$ cat config.mk
export PLATFORM = asap7
export DESIGN_NAME = dev_uart_responder_flat
export DESIGN_NICKNAME = d
export VERILOG_FILES = /design/src/rtl/dev_uart_pkg.sv /design/src/rtl/dev_uart_responder_if.sv /design/src/rtl/dev_uart_fifo.sv /design/src/rtl/dev_uart_responder.sv /design/src/flat_wrapper.sv
export SDC_FILE = /design/constraint.sdc
export NUM_CORES = 1
export LEC_CHECK = 0
export ABC_CLOCK_PERIOD_IN_PS = 419
export CAP_MARGIN = 10
export CORE_MARGIN = 0.5
export CORE_UTILIZATION = 60
export CORNER = BC
export DETAILED_ROUTE_END_ITERATION = 10
export DONT_BUFFER_PORTS = 1
export PLACE_DENSITY = 0.78
export SYNTH_ARGS = -nofsm -noshare
export SYNTH_HDL_FRONTEND = slang
export SYNTH_SLANG_ARGS = --single-unit
$ cat constraint.sdc
# times in ps, capacitances in fF
create_clock -name clk -period 419 [get_ports clk]
set_input_delay 62.85 -clock clk [delete_from_list [all_inputs] [get_ports clk]]
set_output_delay 62.85 -clock clk [all_outputs]
set_load 2 [all_outputs]
$ cat src/rtl/dev_uart_pkg.sv
// Shared constants for the device-port UART: register map, field positions, FSM encodings.
// Latency: n/a (declarations only).
// Backpressure: n/a.
package dev_uart_pkg;

  localparam int DIV_W = 16;

  // Register word addresses (addr[1:0] once addr[17:2] decodes to zero)
  localparam logic [1:0] A_TXDATA = 2'd0;
  localparam logic [1:0] A_RXDATA = 2'd1;
  localparam logic [1:0] A_STATUS = 2'd2;
  localparam logic [1:0] A_CTRL   = 2'd3;

  // STATUS bit indices
  localparam int ST_TX_FULL   = 0;
  localparam int ST_TX_EMPTY  = 1;
  localparam int ST_TX_BUSY   = 2;
  localparam int ST_RX_VALID  = 3;
  localparam int ST_RX_OVR    = 4;
  localparam int ST_RX_FERR   = 5;
  localparam int ST_TX_OVF    = 6;

  // CTRL field positions
  localparam int CTRL_DIV_LSB = 0;
  localparam int CTRL_DIV_MSB = 15;
  localparam int CTRL_RX_IE   = 16;
  localparam int CTRL_TX_IE   = 17;

  typedef enum logic [1:0] {T_IDLE, T_START, T_DATA, T_STOP} txState_t;
  typedef enum logic [1:0] {R_IDLE, R_START, R_DATA, R_STOP} rxState_t;

  // Countdown preload that re-checks the start bit (div+1)/2 cycles after the
  // synchronised falling edge; a zero half-period degenerates to an immediate check.
  function automatic logic [DIV_W-1:0] halfWait(input logic [DIV_W-1:0] div);
    logic [DIV_W:0]   bitLen;
    logic [DIV_W-1:0] half;
    bitLen = {1'b0, div} + (DIV_W+1)'(1);
    half   = bitLen[DIV_W:1];
    halfWait = (half == '0) ? '0 : half - DIV_W'(1);
  endfunction

endpackage

$ cat src/rtl/dev_uart_responder_if.sv
// Device-port bus bundle between the memory controller (master) and a responder (slave).
// Latency: read data returns one cycle after the strobe edge, registered in the responder.
// Backpressure: none; every strobed access completes in its cycle.
// Signals: clk_en access strobe, write_en 1=write, addr word address, data write data, q read data.
interface dev_uart_responder_if;
  logic        clk_en;
  logic        write_en;
  logic [17:0] addr;
  logic [31:0] data;
  logic [31:0] q;

  modport master (output clk_en, write_en, addr, data, input q);
  modport slave  (input clk_en, write_en, addr, data, output q);
endinterface

$ cat src/rtl/dev_uart_fifo.sv
// Synchronous FIFO with first-word fall-through read port (dout valid whenever !empty).
// Latency: a push is visible on dout the cycle after it is written into an empty FIFO.
// Backpressure: pushes while full are dropped unless a pop happens on the same edge.
// Ports: push/din write side, pop/dout read side, full/empty status.
module dev_uart_fifo #(
  parameter int DEPTH = 4,
  parameter int WIDTH = 8
) (
  input  logic             clk,
  input  logic             nrst,
  input  logic             push,
  input  logic             pop,
  input  logic [WIDTH-1:0] din,
  output logic [WIDTH-1:0] dout,
  output logic             full,
  output logic             empty
);

  localparam int AW = $clog2(DEPTH);

  logic [WIDTH-1:0] mem [DEPTH];
  logic [AW-1:0]    wrPtr;
  logic [AW-1:0]    rdPtr;
  logic [AW:0]      count;
  logic             doPush;
  logic             doPop;

  assign empty  = (count == '0);
  assign full   = (count == (AW+1)'(DEPTH));
  assign doPop  = pop & ~empty;
  // The slot freed by a same-edge pop makes room for the push.
  assign doPush = push & (~full | doPop);
  assign dout   = mem[rdPtr];

  always_ff @(posedge clk) begin
    if (doPush) mem[wrPtr] <= din;
  end

  always_ff @(posedge clk or negedge nrst) begin
    if (!nrst) begin
      wrPtr <= '0;
      rdPtr <= '0;
      count <= '0;
    end else begin
      if (doPush) wrPtr <= wrPtr + AW'(1);
      if (doPop)  rdPtr <= rdPtr + AW'(1);
      case ({doPush, doPop})
        2'b10:   count <= count + (AW+1)'(1);
        2'b01:   count <= count - (AW+1)'(1);
        default: count <= count;
      endcase
    end
  end

endmodule

$ cat src/rtl/dev_uart_responder.sv
// Memory-mapped 8N1 UART on the controller's device port: TX FIFO + transmitter, receiver + holding register.
// Latency: reads return on q at the strobe edge (one-cycle registered, like on-chip ROM/RAM); writes act at the strobe edge.
// Backpressure: none on the bus; TXDATA writes into a full FIFO are dropped and flagged in tx_overflow.
// Ports: clk, nrst (async active-low), bus (device-port slave), tx serial out (idle high), rx serial in (async), irq level.
module dev_uart_responder
  import dev_uart_pkg::*;
#(
  parameter int               FIFO_DEPTH = 4,
  parameter logic [DIV_W-1:0] DIV_RESET  = 16'd433
) (
  input  logic                 clk,
  input  logic                 nrst,
  dev_uart_responder_if.slave  bus,
  output logic                 tx,
  input  logic                 rx,
  output logic                 irq
);

  // ---------------- bus decode ----------------
  logic hit, rdStb, wrStb;
  logic wrTx, rdRx, wrStat, wrCtrl;
  logic unusedData;

  assign hit    = (bus.addr[17:2] == '0);
  assign rdStb  = bus.clk_en & ~bus.write_en;
  assign wrStb  = bus.clk_en &  bus.write_en;
  assign wrTx   = wrStb & hit & (bus.addr[1:0] == A_TXDATA);
  assign rdRx   = rdStb & hit & (bus.addr[1:0] == A_RXDATA);
  assign wrStat = wrStb & hit & (bus.addr[1:0] == A_STATUS);
  assign wrCtrl = wrStb & hit & (bus.addr[1:0] == A_CTRL);
  assign unusedData = ^bus.data[31:18];

  // ---------------- registers ----------------
  logic [DIV_W-1:0] div;
  logic             rxIe, txIe;
  logic             rxValid, rxOverrun, rxFrameErr, txOverflow;
  logic [7:0]       rxByte;

  // ---------------- TX path ----------------
  logic             fifoFull, fifoEmpty, txPop;
  logic [7:0]       fifoDout;
  txState_t         txState;
  logic [DIV_W-1:0] txCnt;
  logic [2:0]       txBit;
  logic [7:0]       txShift;
  logic             txBoundary, txBusy, txEmpty;

  assign txBoundary = (txCnt == '0);
  assign txBusy     = (txState != T_IDLE);
  // Reported empty only once the whole transmit path has drained.
  assign txEmpty    = fifoEmpty & ~txBusy;
  // Pop at idle, or at the end of a stop bit so frames run back-to-back.
  assign txPop      = ~fifoEmpty &
                      ((txState == T_IDLE) | ((txState == T_STOP) & txBoundary));

  dev_uart_fifo #(.DEPTH(FIFO_DEPTH), .WIDTH(8)) uFifo (
    .clk   (clk),
    .nrst  (nrst),
    .push  (wrTx),
    .pop   (txPop),
    .din   (bus.data[7:0]),
    .dout  (fifoDout),
    .full  (fifoFull),
    .empty (fifoEmpty)
  );

  always_ff @(posedge clk or negedge nrst) begin
    if (!nrst) begin
      txState <= T_IDLE;
      txCnt   <= '0;
      txBit   <= '0;
      txShift <= '0;
      tx      <= 1'b1;
    end else begin
      case (txState)
        T_IDLE: begin
          if (txPop) begin
            txShift <= fifoDout;
            txCnt   <= div;
            tx      <= 1'b0;
            txState <= T_START;
          end
        end
        default: begin
          if (!txBoundary) begin
            txCnt <= txCnt - DIV_W'(1);
          end else begin
            // div is re-read at every bit boundary, so CTRL writes land on the next bit.
            txCnt <= div;
            case (txState)
              T_START: begin
                tx      <= txShift[0];
                txShift <= {1'b0, txShift[7:1]};
                txBit   <= '0;
                txState <= T_DATA;
              end
              T_DATA: begin
                if (txBit == 3'd7) begin
                  tx      <= 1'b1;
                  txState <= T_STOP;
                end else begin
                  tx      <= txShift[0];
                  txShift <= {1'b0, txShift[7:1]};
                  txBit   <= txBit + 3'd1;
                end
              end
              default: begin
                if (txPop) begin
                  txShift <= fifoDout;
                  tx      <= 1'b0;
                  txState <= T_START;
                end else begin
                  txState <= T_IDLE;
                end
              end
            endcase
          end
        end
      endcase
    end
  end

  // ---------------- RX path ----------------
  logic             rxMeta, rxSync, rxPrev;
  rxState_t         rxState;
  logic [DIV_W-1:0] rxCnt;
  logic [2:0]       rxBit;
  logic [7:0]       rxShift;
  logic             rxStopEv, rxGood, rxBad;

  assign rxStopEv = (rxState == R_STOP) & (rxCnt == '0);
  assign rxGood   = rxStopEv &  rxSync;
  assign rxBad    = rxStopEv & ~rxSync;

  always_ff @(posedge clk or negedge nrst) begin
    if (!nrst) begin
      rxMeta  <= 1'b1;
      rxSync  <= 1'b1;
      rxPrev  <= 1'b1;
      rxState <= R_IDLE;
      rxCnt   <= '0;
      rxBit   <= '0;
      rxShift <= '0;
    end else begin
      rxMeta <= rx;
      rxSync <= rxMeta;
      rxPrev <= rxSync;
      case (rxState)
        R_IDLE: begin
          if (rxPrev & ~rxSync) begin
            rxCnt   <= halfWait(div);
            rxState <= R_START;
          end
        end
        R_START: begin
          if (rxCnt != '0) begin
            rxCnt <= rxCnt - DIV_W'(1);
          end else if (rxSync) begin
            rxState <= R_IDLE;   // line back high: glitch, not a start bit
          end else begin
            rxCnt   <= div;
            rxBit   <= '0;
            rxState <= R_DATA;
          end
        end
        R_DATA: begin
          if (rxCnt != '0) begin
            rxCnt <= rxCnt - DIV_W'(1);
          end else begin
            rxShift <= {rxSync, rxShift[7:1]};
            rxCnt   <= div;
            if (rxBit == 3'd7) rxState <= R_STOP;
            else               rxBit   <= rxBit + 3'd1;
          end
        end
        default: begin
          if (rxCnt != '0) rxCnt   <= rxCnt - DIV_W'(1);
          else             rxState <= R_IDLE;
        end
      endcase
    end
  end

  // ---------------- read mux ----------------
  logic [31:0] rdData;

  always_comb begin
    rdData = '0;
    if (hit) begin
      case (bus.addr[1:0])
        A_RXDATA: rdData = {23'b0, rxValid, rxByte};
        A_STATUS: begin
          rdData[ST_TX_FULL]  = fifoFull;
          rdData[ST_TX_EMPTY] = txEmpty;
          rdData[ST_TX_BUSY]  = txBusy;
          rdData[ST_RX_VALID] = rxValid;
          rdData[ST_RX_OVR]   = rxOverrun;
          rdData[ST_RX_FERR]  = rxFrameErr;
          rdData[ST_TX_OVF]   = txOverflow;
        end
        A_CTRL: begin
          rdData[CTRL_DIV_MSB:CTRL_DIV_LSB] = div;
          rdData[CTRL_RX_IE]                = rxIe;
          rdData[CTRL_TX_IE]                = txIe;
        end
        default: rdData = '0;
      endcase
    end
  end

  // ---------------- register updates ----------------
  // Set events take priority over read-clear and W1C on the same edge.
  always_ff @(posedge clk or negedge nrst) begin
    if (!nrst) begin
      bus.q      <= '0;
      div        <= DIV_RESET;
      rxIe       <= 1'b0;
      txIe       <= 1'b0;
      rxValid    <= 1'b0;
      rxByte     <= '0;
      rxOverrun  <= 1'b0;
      rxFrameErr <= 1'b0;
      txOverflow <= 1'b0;
    end else begin
      if (rdStb) bus.q <= rdData;

      if (wrCtrl) begin
        div  <= bus.data[CTRL_DIV_MSB:CTRL_DIV_LSB];
        rxIe <= bus.data[CTRL_RX_IE];
        txIe <= bus.data[CTRL_TX_IE];
      end

      if (rxGood) begin
        rxByte  <= rxShift;
        rxValid <= 1'b1;
      end else if (rdRx) begin
        rxValid <= 1'b0;
      end

      if (rxGood & rxValid & ~rdRx)          rxOverrun <= 1'b1;
      else if (wrStat & bus.data[ST_RX_OVR]) rxOverrun <= 1'b0;

      if (rxBad)                              rxFrameErr <= 1'b1;
      else if (wrStat & bus.data[ST_RX_FERR]) rxFrameErr <= 1'b0;

      if (wrTx & fifoFull & ~txPop)          txOverflow <= 1'b1;
      else if (wrStat & bus.data[ST_TX_OVF]) txOverflow <= 1'b0;
    end
  end

  assign irq = (rxValid & rxIe) | (txEmpty & ~txBusy & txIe);

endmodule
$ cat src/flat_wrapper.sv
// flat-port wrapper written by rule: the top's interface ports become plain ports
module dev_uart_responder_flat import dev_uart_pkg::*;
#(
  parameter int               FIFO_DEPTH = 4,
  parameter logic [DIV_W-1:0] DIV_RESET  = 16'd433
)
  (clk, nrst, tx, rx, irq, bus_clk_en, bus_write_en, bus_addr, bus_data, bus_q);
  dev_uart_responder_if bus_i ();
  input  logic clk;
  input  logic nrst;
  output logic tx;
  input  logic rx;
  output logic irq;
  input wire logic [$bits(bus_i.clk_en)-1:0] bus_clk_en;
  input wire logic [$bits(bus_i.write_en)-1:0] bus_write_en;
  input wire logic [$bits(bus_i.addr)-1:0] bus_addr;
  input wire logic [$bits(bus_i.data)-1:0] bus_data;
  output wire logic [$bits(bus_i.q)-1:0] bus_q;
  assign bus_i.clk_en = bus_clk_en;
  assign bus_i.write_en = bus_write_en;
  assign bus_i.addr = bus_addr;
  assign bus_i.data = bus_data;
  assign bus_q = bus_i.q;
  dev_uart_responder #(.FIFO_DEPTH(FIFO_DEPTH), .DIV_RESET(DIV_RESET)) u_core (.clk(clk), .nrst(nrst), .bus(bus_i), .tx(tx), .rx(rx), .irq(irq));
endmodule
==> qor.csv, run 1 <==
metric,value,unit
status,"complete, but fails checks",
failing checks,negative hold slack,
CTS root buf,BUFx4,
endpoints failing setup,0,
Syn. warnings,1,
final net count,1030,
worst-path cell chain,NAND2x1 -> OR3x1 -> OAI22x1,
Max Slew Vio Count,0,
Clock Latency Late Sink,65,ps
CTS Buf Count,17,
DP HPWL,1.58,mm
largest net degree at the start of global routing,118,
highest clock rate,2.92,GHz
Routed Antenna Nets,0,
total grt overflow,0,
total global-route track usage,0.128,
"Core Util, Final",0.679,
First-pass DRT Iterations,4,
CP Class,register to primary output,
design area,136,um^2
critical path startpoint,u_core.txState[1],
post-synthesis cell type count,43,
Mapped Cells,867,
Cell Pwr Density,10600,nW/um^2
type of the most critical hold path,input pin to async pin,
worst reg-to-reg path cell count,6,
share of cells above drive strength 1,0.252,
initial detailed-routing violation count,272,
"Setup Fix Bufs, Post-CTS",0,
Worst VDD drop,4.76,mV
global-route wire length before repair,3.78,mm
r2r setup slk,98,ps
TritonCTS clock tree,done,
clock-pin slew on the worst setup and hold paths,15,ps
hold slack final,-1.83,ps
worst r2r src,u_core.txState[1],
Core Area,200,um^2
Pleak,77.9,nW
setup_tns,0,ps
WL M3,1.22,mm
GP Congestion,0.574,
number of placement rows,52,
post-synthesis cell area,123,um^2
Slew @ Worst Pin,210,ps
number of global-route vias before repair,7501,
Ant. Diodes,0,
RSZ-0062 raised after global routing,false,
Worst Path Required,356,ps
slew margin rel.,0.342,
reg-to-reg critical path endpoint,u_core.txShift[5],
critical path peak fanout,18,
fin worst setup slack,76.0,ps
Initial Util,0.614,
fill cell count,1044,
critical path's largest stage delay,72,ps
Worst path slowest cell,DFFASRHQNx1,
Die W,15.3,um
Max Cap Viol,0,
port bufs,0,
synthesis-stage register bit count,149,
Ports,89,
startpoint types,register,
"Cell Area, Placed",126,um^2
Final Hold Viols,1,
worst endpoint data arrival time,280,ps
M2 wire length,876,um
DRC violations left,0,
Setup Skew,4.94,ps
via/cell ratio,7.82,
Area growth syn-to-layout,10.5,%
die area,235,um^2
deepest level of the CTS H-tree,4,
Async SR Flop Fraction,0.785,
Post-CTS Hold Fix Bufs,17,
fin crit share,0.819,
syn avg cell area,0.142,um^2
routed vias,8540,
# clock sinks,149,
DR WL/cell,2.20,um
maximum clock path buffer count,2,
M4 WL,270,um
Synth Flop Type,DFFASRHQNx1,
crit path time final,343,ps
"Seq/Total Area, Yosys",0.437,
Setup crit end,irq,
Die Y-Extent,15.3,um
dpl ws,108,ps
CP Capture Type,primary output,
WL final,2.40,mm
==> cell usage after synthesis, types with 2 or more instances <==
library cell / instances / share of area
NOR3x1: 2 / 0.0026
AOI22x1: 7 / 0.0083
DFFASRHQNx1: 117 / 0.36
BUFx6f: 5 / 0.0059
OA22x2: 6 / 0.0071
AND5x1: 8 / 0.0076
AO221x1: 11 / 0.013
AOI21x1: 39 / 0.037
OA211x2: 30 / 0.028
OAI21x1: 20 / 0.019
NOR2x1: 37 / 0.026
AND2x2: 42 / 0.030
AND4x1: 21 / 0.017
NAND2x1: 78 / 0.055
AND3x1: 27 / 0.019
OR3x1: 19 / 0.014
BUFx3: 9 / 0.0064
OA21x2: 57 / 0.047
OR4x1: 13 / 0.011
XNOR2x2: 25 / 0.033
AO21x1: 56 / 0.040
BUFx2: 59 / 0.035
INVx1: 82 / 0.029
OR2x2: 10 / 0.0071
OAI22x1: 24 / 0.028
AO32x1: 10 / 0.0095
DFFHQNx1: 32 / 0.076
XOR2x2: 6 / 0.0078
==> layout by cell type (no fill, tap or decap), types with 21 or more instances in the layout <==
cell type | synthesis | layout
NOR2x1 | 37 | 37
OA21x2 | 57 | 57
OA211x2 | 30 | 30
DFFHQNx1 | 32 | 32
AND4x1 | 21 | 21
NAND2x1 | 78 | 78
BUFx2 | 59 | 30
OAI22x1 | 24 | 24
DFFASRHQNx1 | 117 | 117
XNOR2x2 | 25 | 25
AND2x2 | 42 | 42
AOI21x1 | 39 | 39
AND3x1 | 27 | 27
AO21x1 | 56 | 56
INVx1 | 82 | 82
TIEHIx1 | 1 | 117
==> logic make-up after synthesis <==
logic type / Yosys count / share of synthesized area
and+or+nand+nor: 262 / 0.197
xor gates and xnor gates: 31 / 0.0404
other: 2 / 0.000711
buffers and inverters: 155 / 0.0765
AOI/OAI and AO/OA: 268 / 0.249
DFF: 149 / 0.437
==> worst min-delay path by stage <==
| stage | end | cells past startpoint |
|---|---|---|
| after floorplan | u_core.rxSync | 1 |
| after global routing | u_core.uFifo.mem[0][5] | 1 |
| after detailed placement | u_core.rxSync | 1 |
| final | u_core.rxIe | 1 |
| after global placement | u_core.rxSync | 1 |
| after CTS | u_core.div[3] | 1 |
==> critical path, delay by kind of cell, from the launching register on <==
kind,cells,cell delay (ps)
compound gates,1,25
flops,1,72
simple gates,2,113
==> state kept, by name, summed over array words and instances, names as in the netlist, 2 cells and up <==
register,flops
u_core.uFifo.mem,32
u_core.bus.q,18
u_core.div,16
u_core.rxCnt,16
u_core.txCnt,16
u_core.rxByte,8
u_core.rxShift,8
u_core.txShift,8
u_core.rxBit,3
u_core.txBit,3
u_core.uFifo.count,3
u_core.rxState,2
u_core.txState,2
u_core.uFifo.rdPtr,2
u_core.uFifo.wrPtr,2
==> metal layers <==
metal  up-vias  track usage  share of wire
M7           -            0              0
M4          50       0.0343           0.11
M5           0       0.0208          0.014
M3         631        0.256           0.51
M2        4776        0.317           0.36
M1        3083            -              -
M6           0            0              0
==> power by group <==
group / total (mW) / internal [mW] / switching (mW)
clock: 0.614 / 0.354 / 0.260
combinational: 0.293 / 0.160 / 0.133
sequential: 0.538 / 0.477 / 0.0606
total: 1.45 / 0.992 / 0.453
==> area by class of cell <==
cell class / count / area, um^2 / area share
inverter: 82 / 3.59 / 0.0264
timing repair buffer: 33 / 2.54 / 0.0187
sequential: 149 / 53.7 / 0.395
multi-input combinational: 561 / 59.8 / 0.440
tie: 131 / 5.73 / 0.0421
tap: 104 / 3.03 / 0.0223
clock buffer: 21 / 4.80 / 0.0353
clock inverter: 11 / 2.77 / 0.0204
==> metrics by stage <==
| stage | instances | power [mW] |
|---|---|---|
| 2_1_floorplan | 996 | 0.804 |
| 3_3_place_gp | 1029 | 0.817 |
| 3_5_place_dp | 1029 | 0.819 |
| 4_1_cts | 1078 | 1.44 |
| 5_1_grt | 1092 | 1.48 |
| 6_report | 1092 | 1.45 |
(Power assumes the default switching activity.)
==> run 2: changes to the inputs <==
Settings changed: ABC_AREA set to 1, ABC_CLOCK_PERIOD_IN_PS 419 to 300, CORE_UTILIZATION 60 to 58, PLACE_DENSITY 0.78 to 0.79.
Clock period 419 ps to 300 ps, I/O delays scaled along.
==> run 2 against run 1 <==
The flow finishes with violations (max-slew violations). Global-route usage is 1.1 points lower. Synthesized cell count up 14%. Cell count up 17%. Clock skew is 2.8 ps higher. Non-clock buffer count up 21. Register-to-register slack got worse by 88 ps. Highest routed layer unchanged.
==> qor.csv, run 2 <==
metric,value,unit
total global-route track usage,0.117,
First-pass DRT Iterations,4,
most frequent cells in the layout,"INVx1 (147), AO21x1 (134), DFFASRHQNx1 (117), TIEHIx1 (117), NOR2x1 (91)",
Top reg by flops,u_core.uFifo.mem,
failing checks,max-slew violations,
endpoints failing setup,0,
Largest register FFs,32,
M2 Use GR,0.299,
Final Hold Viols,0,
cell taking the most area after synthesis,DFFASRHQNx1,
via/cell ratio,7.04,
critical path peak fanout,16,
post-synthesis cell area,134,um^2
critical path's largest stage delay,54,ps
clock-pin slew on the worst setup and hold paths,16,ps
Synth Flop Type,DFFASRHQNx1,
Core Area,229,um^2
type of the most critical hold path,input pin to register,
Max Slew Vio Count,29,
maximum clock path buffer count,2,
GP Congestion,0.599,
worst-path cell chain,AND2x4 -> AND3x4 -> NAND3x2 -> NOR3x2 -> NAND3x2 -> NOR2x1 -> NOR2x2 -> NAND2x2 -> BUFx6f -> AND2x2 -> AOI21x1,
Clock Latency Late Sink,66,ps
CTS Buf Count,17,
largest net degree at the start of global routing,118,
Clock power frac,0.251,
routing usage on M3,0.230,
total grt overflow,0,
share of cells above drive strength 1,0.216,
area share of the largest cell type after synthesis,0.331,
DRC violations left,0,
Synth top cells by count,"INVx1 (147), AO21x1 (134), DFFASRHQNx1 (117), NOR2x1 (91)",
Crit path buffers/inverters,1,
Area growth syn-to-layout,13.5,%
post-synthesis cell type count,41,
"most common cell after layout, fill and taps aside",INVx1,
"top cells by area, synth","DFFASRHQNx1 (33%), AO21x1 (8.7%), DFFHQNx1 (7.0%), NOR2x1 (5.9%), OAI21x1 (5.9%)",
setup_tns,0,ps
Async SR Flop Fraction,0.785,
CP dominant cell by count,NAND3x2,
sequential power share,0.274,
routed vias,8977,
Sw Ratio,0.416,
Max Cap Viol,0,
fin crit share,0.966,
synthesis-stage register bit count,149,
Switch Pwr,1.40,mW
DP HPWL,1.80,mm
RSZ-0062 raised after global routing,false,
Routed Antenna Nets,0,
Ports,89,
Die W,16.2,um
port bufs,0,
Initial Util,0.586,
Pleak,82.1,nW
CP Capture Type,register,
Tot Pwr,3.38,mW
"Cell Area, Placed",142,um^2
cell family with most CP delay,simple AND/OR/NAND/NOR gates,
worst endpoint data arrival time,337,ps
combinational fraction of design power,0.475,
CP Class,register to register,
initial detailed-routing violation count,252,
design area,152,um^2
final net count,1205,
M4 usage,0.0247,
biggest regs,"u_core.uFifo.mem: 32 flops, u_core.bus.q: 18 flops",
Ant. Diodes,0,
Worst path slowest cell,DFFASRHQNx1,
syn avg cell area,0.135,um^2
highest clock rate,3.45,GHz
deepest level of the CTS H-tree,4,
# clock sinks,149,
number of global-route vias before repair,8307,
Syn. warnings,1,
WL M3,1.21,mm
Die Y-Extent,16.2,um
Slew @ Worst Pin,347,ps
status,"complete, but fails checks",
top-count cell post-synth,INVx1,
slew margin rel.,-0.0848,
TritonCTS clock tree,done,
Worst VDD drop,8.94,mV
Cell Pwr Density,22200,nW/um^2
M2 wire length,928,um
M4 WL,273,um
crit path time final,290,ps
global-route wire length before repair,4.00,mm
Mapped Cells,992,
CTS root buf,BUFx4,
number of placement rows,56,
DR WL/cell,1.92,um
WL final,2.44,mm
die area,263,um^2
Worst Path Required,347,ps
"Seq/Total Area, Yosys",0.400,
GRT busiest layer,M2,
Setup Skew,7.78,ps
internal power,1.98,mW
startpoint types,register,
==> run 2: changes by cell type in the layout (fill, tap and decap cells not counted), sizes merged, moves of 19 or more <==
cell / change
AND4: -19
AO21: +78
BUF: +20
INV: +70
NOR2: +65
OA21: -32
OA211: -24
OAI21: +48
OR3: -19
XNOR2: -19
XOR2: +23
==> run 2: cell type report <==
| class | instances | area (um^2) |
|---|---|---|
| inverter | 154 | 6.88 |
| clock buffer | 20 | 4.48 |
| fill | 1171 | 76.5 |
| clock inverter | 12 | 3.54 |
| timing repair buffer | 54 | 4.77 |
| tie | 131 | 5.73 |
| sequential | 149 | 53.7 |
| tap | 112 | 3.27 |
| multi-input combinational | 643 | 69.8 |
==> run 2: timing repair <==
item | in CTS | in global routing
setup buffers | 0 | 1
hold buffers | 23 | 5
hold endpoints to repair | 163 | 18
setup endpoints to repair | 0 | 4
==> run 2: routing by layer <==
metal,up-vias,part of all wire
M1,3434,-
M4,42,0.11
M3,553,0.49
M5,0,0.014
M6,0,0
M2,4948,0.38
M7,-,0
==> run 2: power groups by stage <==
stage | combinational, mW | clock [mW] | sequential, mW
2_1_floorplan | 1.49 | 0 | 0.911
3_3_place_gp | 1.56 | 0 | 0.936
3_5_place_dp | 1.58 | 0 | 0.938
4_1_cts | 1.60 | 0.852 | 0.924
5_1_grt | 1.68 | 0.876 | 0.934
6_report | 1.61 | 0.850 | 0.925
==> run 2: through the flow <==
| step | worst slack (ps) | instances | hold slack [ps] | utilization |
|---|---|---|---|---|
| 3_3_place_gp | 16.4 | 1214 | 31.0 | 0.620 |
| 4_1_cts | 11.2 | 1269 | 0.116 | 0.663 |
| 3_5_place_dp | 15.0 | 1214 | 32.9 | 0.620 |
| 2_1_floorplan | 21.2 | 1121 | 19.2 | - |
| 6_report | 10.2 | 1275 | 3.18 | 0.665 |
| 5_1_grt | 2.64 | 1275 | 2.91 | 0.665 |
==> run 2: cell families after synthesis <==
group,Yosys count,synth area share
AO/OA/AOI/OAI,319,0.253
XOR/XNOR,35,0.0419
buffers and inverters,198,0.0794
flip-flops,149,0.400
other,2,0.000653
AND/OR/NAND/NOR,289,0.225
==> run 2: worst reg2reg max path, stage delays in order, from the launching register on <==
cell and delay (ps):
DFFASRHQNx1 54, AND2x4 22, AND3x4 21, NAND3x2 19
NOR3x2 24, NAND3x2 19, NOR2x1 24, NOR2x2 19
NAND2x2 13, BUFx6f 19, AND2x2 31, AOI21x1 8
==> run 2: worst paths after layout <==
check,start,endpoint,slack [ps],cells after the start
worst max-delay path,u_core.rxCnt[1],u_core.rxCnt[14],10,11
worst min-delay path,bus_addr[5],u_core.bus.q[8],3,3
worst max register to register,u_core.rxCnt[1],u_core.rxCnt[14],10,11
worst min register to register,u_core.rxMeta,u_core.rxSync,32,1
max in group asynchronous,nrst,u_core.rxPrev,127,3
min in group asynchronous,nrst,u_core.rxCnt[9],8,3
==> run 3: changes to the inputs <==
Settings changed: PLACE_DENSITY 0.79 to 0.91, SETUP_SLACK_MARGIN set to 50.0.
==> run 3 against run 2 <==
The flow still finishes with violations (max-slew violations). Combinational power increased by 26%. Cell count increased by 8.1%. Hold slack improved by 0.21 ps. Largest power group unchanged.
==> qor.csv, run 3 (synthesis gave the netlist of run 2 again) <==
metric,value,unit
Initial Util,0.586,
Max Slew Vio Count,79,
total grt overflow,0,
TritonCTS clock tree,done,
fill cell count,755,
initial detailed-routing violation count,368,
type of the most critical hold path,input pin to register,
Core Area,229,um^2
failing checks,max-slew violations,
fin worst setup slack,21.7,ps
Ant. Diodes,0,
Cell Pwr Density,22900,nW/um^2
Final Hold Viols,0,
status,"complete, but fails checks",
Hold Path Stages,3,
port bufs,0,
CP Capture Type,register,
Worst VDD drop,9.21,mV
Max Cap Viol,0,
Die Y-Extent,16.2,um
critical path's largest stage delay,53,ps
critical path peak fanout,6,
clock-pin slew on the worst setup and hold paths,16,ps
most frequent cells in the layout,"INVx1 (142), AO21x1 (134), DFFASRHQNx1 (117), TIEHIx1 (117), BUFx3 (94)",
CP Class,register to register,
final cell count without fillers,1378,
# clock sinks,149,
"Cell Area, Placed",142,um^2
Hold EP,u_core.bus.q[7],
largest net degree at the start of global routing,118,
via/cell ratio,7.79,
Ports,89,
Area growth syn-to-layout,22.8,%
biggest regs,"u_core.uFifo.mem: 32 flops, u_core.bus.q: 18 flops",
share of cells above drive strength 1,0.297,
Routed Antenna Nets,0,
fin crit share,0.928,
DP HPWL,1.84,mm
crit path time final,278,ps
Worst path slowest cell,DFFASRHQNx1,
Largest register FFs,32,
worst r2r src,u_core.div[0],
reg-to-reg critical path endpoint,u_core.rxCnt[10],
deepest level of the CTS H-tree,4,
r2r setup slk,22,ps
endpoints failing setup,0,
slew margin rel.,-0.388,
hold slack final,3.40,ps
CTS root buf,BUFx4,
worst endpoint data arrival time,327,ps
dpl ws,19.0,ps
global-route wire length before repair,4.69,mm
First-pass DRT Iterations,4,
DR WL/cell,2.50,um
Setup Skew,7.15,ps
final net count,1308,
design area,165,um^2
DRC violations left,0,
total global-route track usage,0.140,
RSZ-0062 raised after global routing,true,
Worst Path Required,349,ps
Clock Latency Late Sink,68,ps
HP Start,bus_addr[5],
CP dominant cell by count,NAND2x2,
maximum clock path buffer count,2,
worst-path cell chain,NOR2x2 -> NAND2x2 -> BUFx3 -> OAI21x1 -> NAND2x2 -> NAND2x2 -> NOR2x2 -> NAND2x2 -> NOR2x2 -> AOI21x1 -> BUFx6f -> OAI21x1 -> NAND2x1 -> OAI21x1 -> NAND2x1,
number of placement rows,56,
DP Cell Count,1215,
"most common cell after layout, fill and taps aside",INVx1,
startpoint types,register,
WL final,3.45,mm
die area,263,um^2
number of global-route vias before repair,9204,
Slew @ Worst Pin,444,ps
Die W,16.2,um
GP Congestion,0.599,
CTS Buf Count,17,
routed vias,10700,
worst reg-to-reg path cell count,15,
highest clock rate,3.59,GHz
setup_tns,0,ps
Top reg by flops,u_core.uFifo.mem,
Pleak,97.6,nW
run 3: cell count changes in the layout (fill, tap and decap cells not counted), sizes merged:
cell,change
BUF,+97
CKINVDC,+2
INV,+1
NAND2,+2
NOR2,+1
run 3: where the power goes:
part	switching (mW)	internal, mW
combinational	1.09	0.942
clock	0.403	0.414
sequential	0.139	0.790
total	1.63	2.15
run 3: worst max path at each step:
stage	cells past startpoint	end	slack, ps	startpoint
floorplan	12	u_core.rxCnt[4]	28	u_core.rxCnt[0]
global placement	12	u_core.uFifo.mem[0][7]	19	u_core.txCnt[5]
detailed placement	11	u_core.rxCnt[14]	19	u_core.rxCnt[1]
CTS	13	u_core.rxCnt[8]	33	u_core.div[1]
global route	15	u_core.rxCnt[10]	16	u_core.div[0]
finish	15	u_core.rxCnt[10]	22	u_core.div[0]
run 3: metal layers:
metal  vias up  routed length (um)  track usage
M1        3639                   -            -
M2        5763                 972        0.311
M3        1194                1850        0.301
M4         141                 517       0.0375
M5           2                 112       0.0322
M6           0                   0            0
M7           -                   0            0
run 3: worst max-delay path: cells and delay by family, from the launching register on:
family	cells	cell delay [ps]
AOI/OAI and AO/OA	4	47
DFF	1	53
and+or+nand+nor	9	118
buffers and inverters	2	37
run 3: final cells by class:
type,instances,area (um^2),share of cell area
Multi-Input combinational cell,646,71.8,0.436
Sequential cell,149,53.7,0.326
Timing Repair Buffer,153,15.0,0.0911
Inverter,154,7.04,0.0428
Tie cell,131,5.73,0.0348
Clock inverter,14,4.27,0.0259
Clock buffer,18,3.81,0.0231
Tap cell,112,3.27,0.0198
Timing Repair inverter,1,0.0729,0.000443
run 3: through the flow:
step	util	total power [mW]
finish	0.720	3.77
global route	0.720	3.84
CTS	0.698	3.50
detailed placement	0.621	2.52
global placement	0.621	2.50
floorplan	-	2.42
run 3: repair_timing:
action | in CTS | in global routing
hold endpoints to repair | 163 | 5
pin swaps | 49 | 36
setup buffers | 57 | 35
setup endpoints to repair | 99 | 96
gates cloned | 8 | 3
hold buffers | 27 | 1
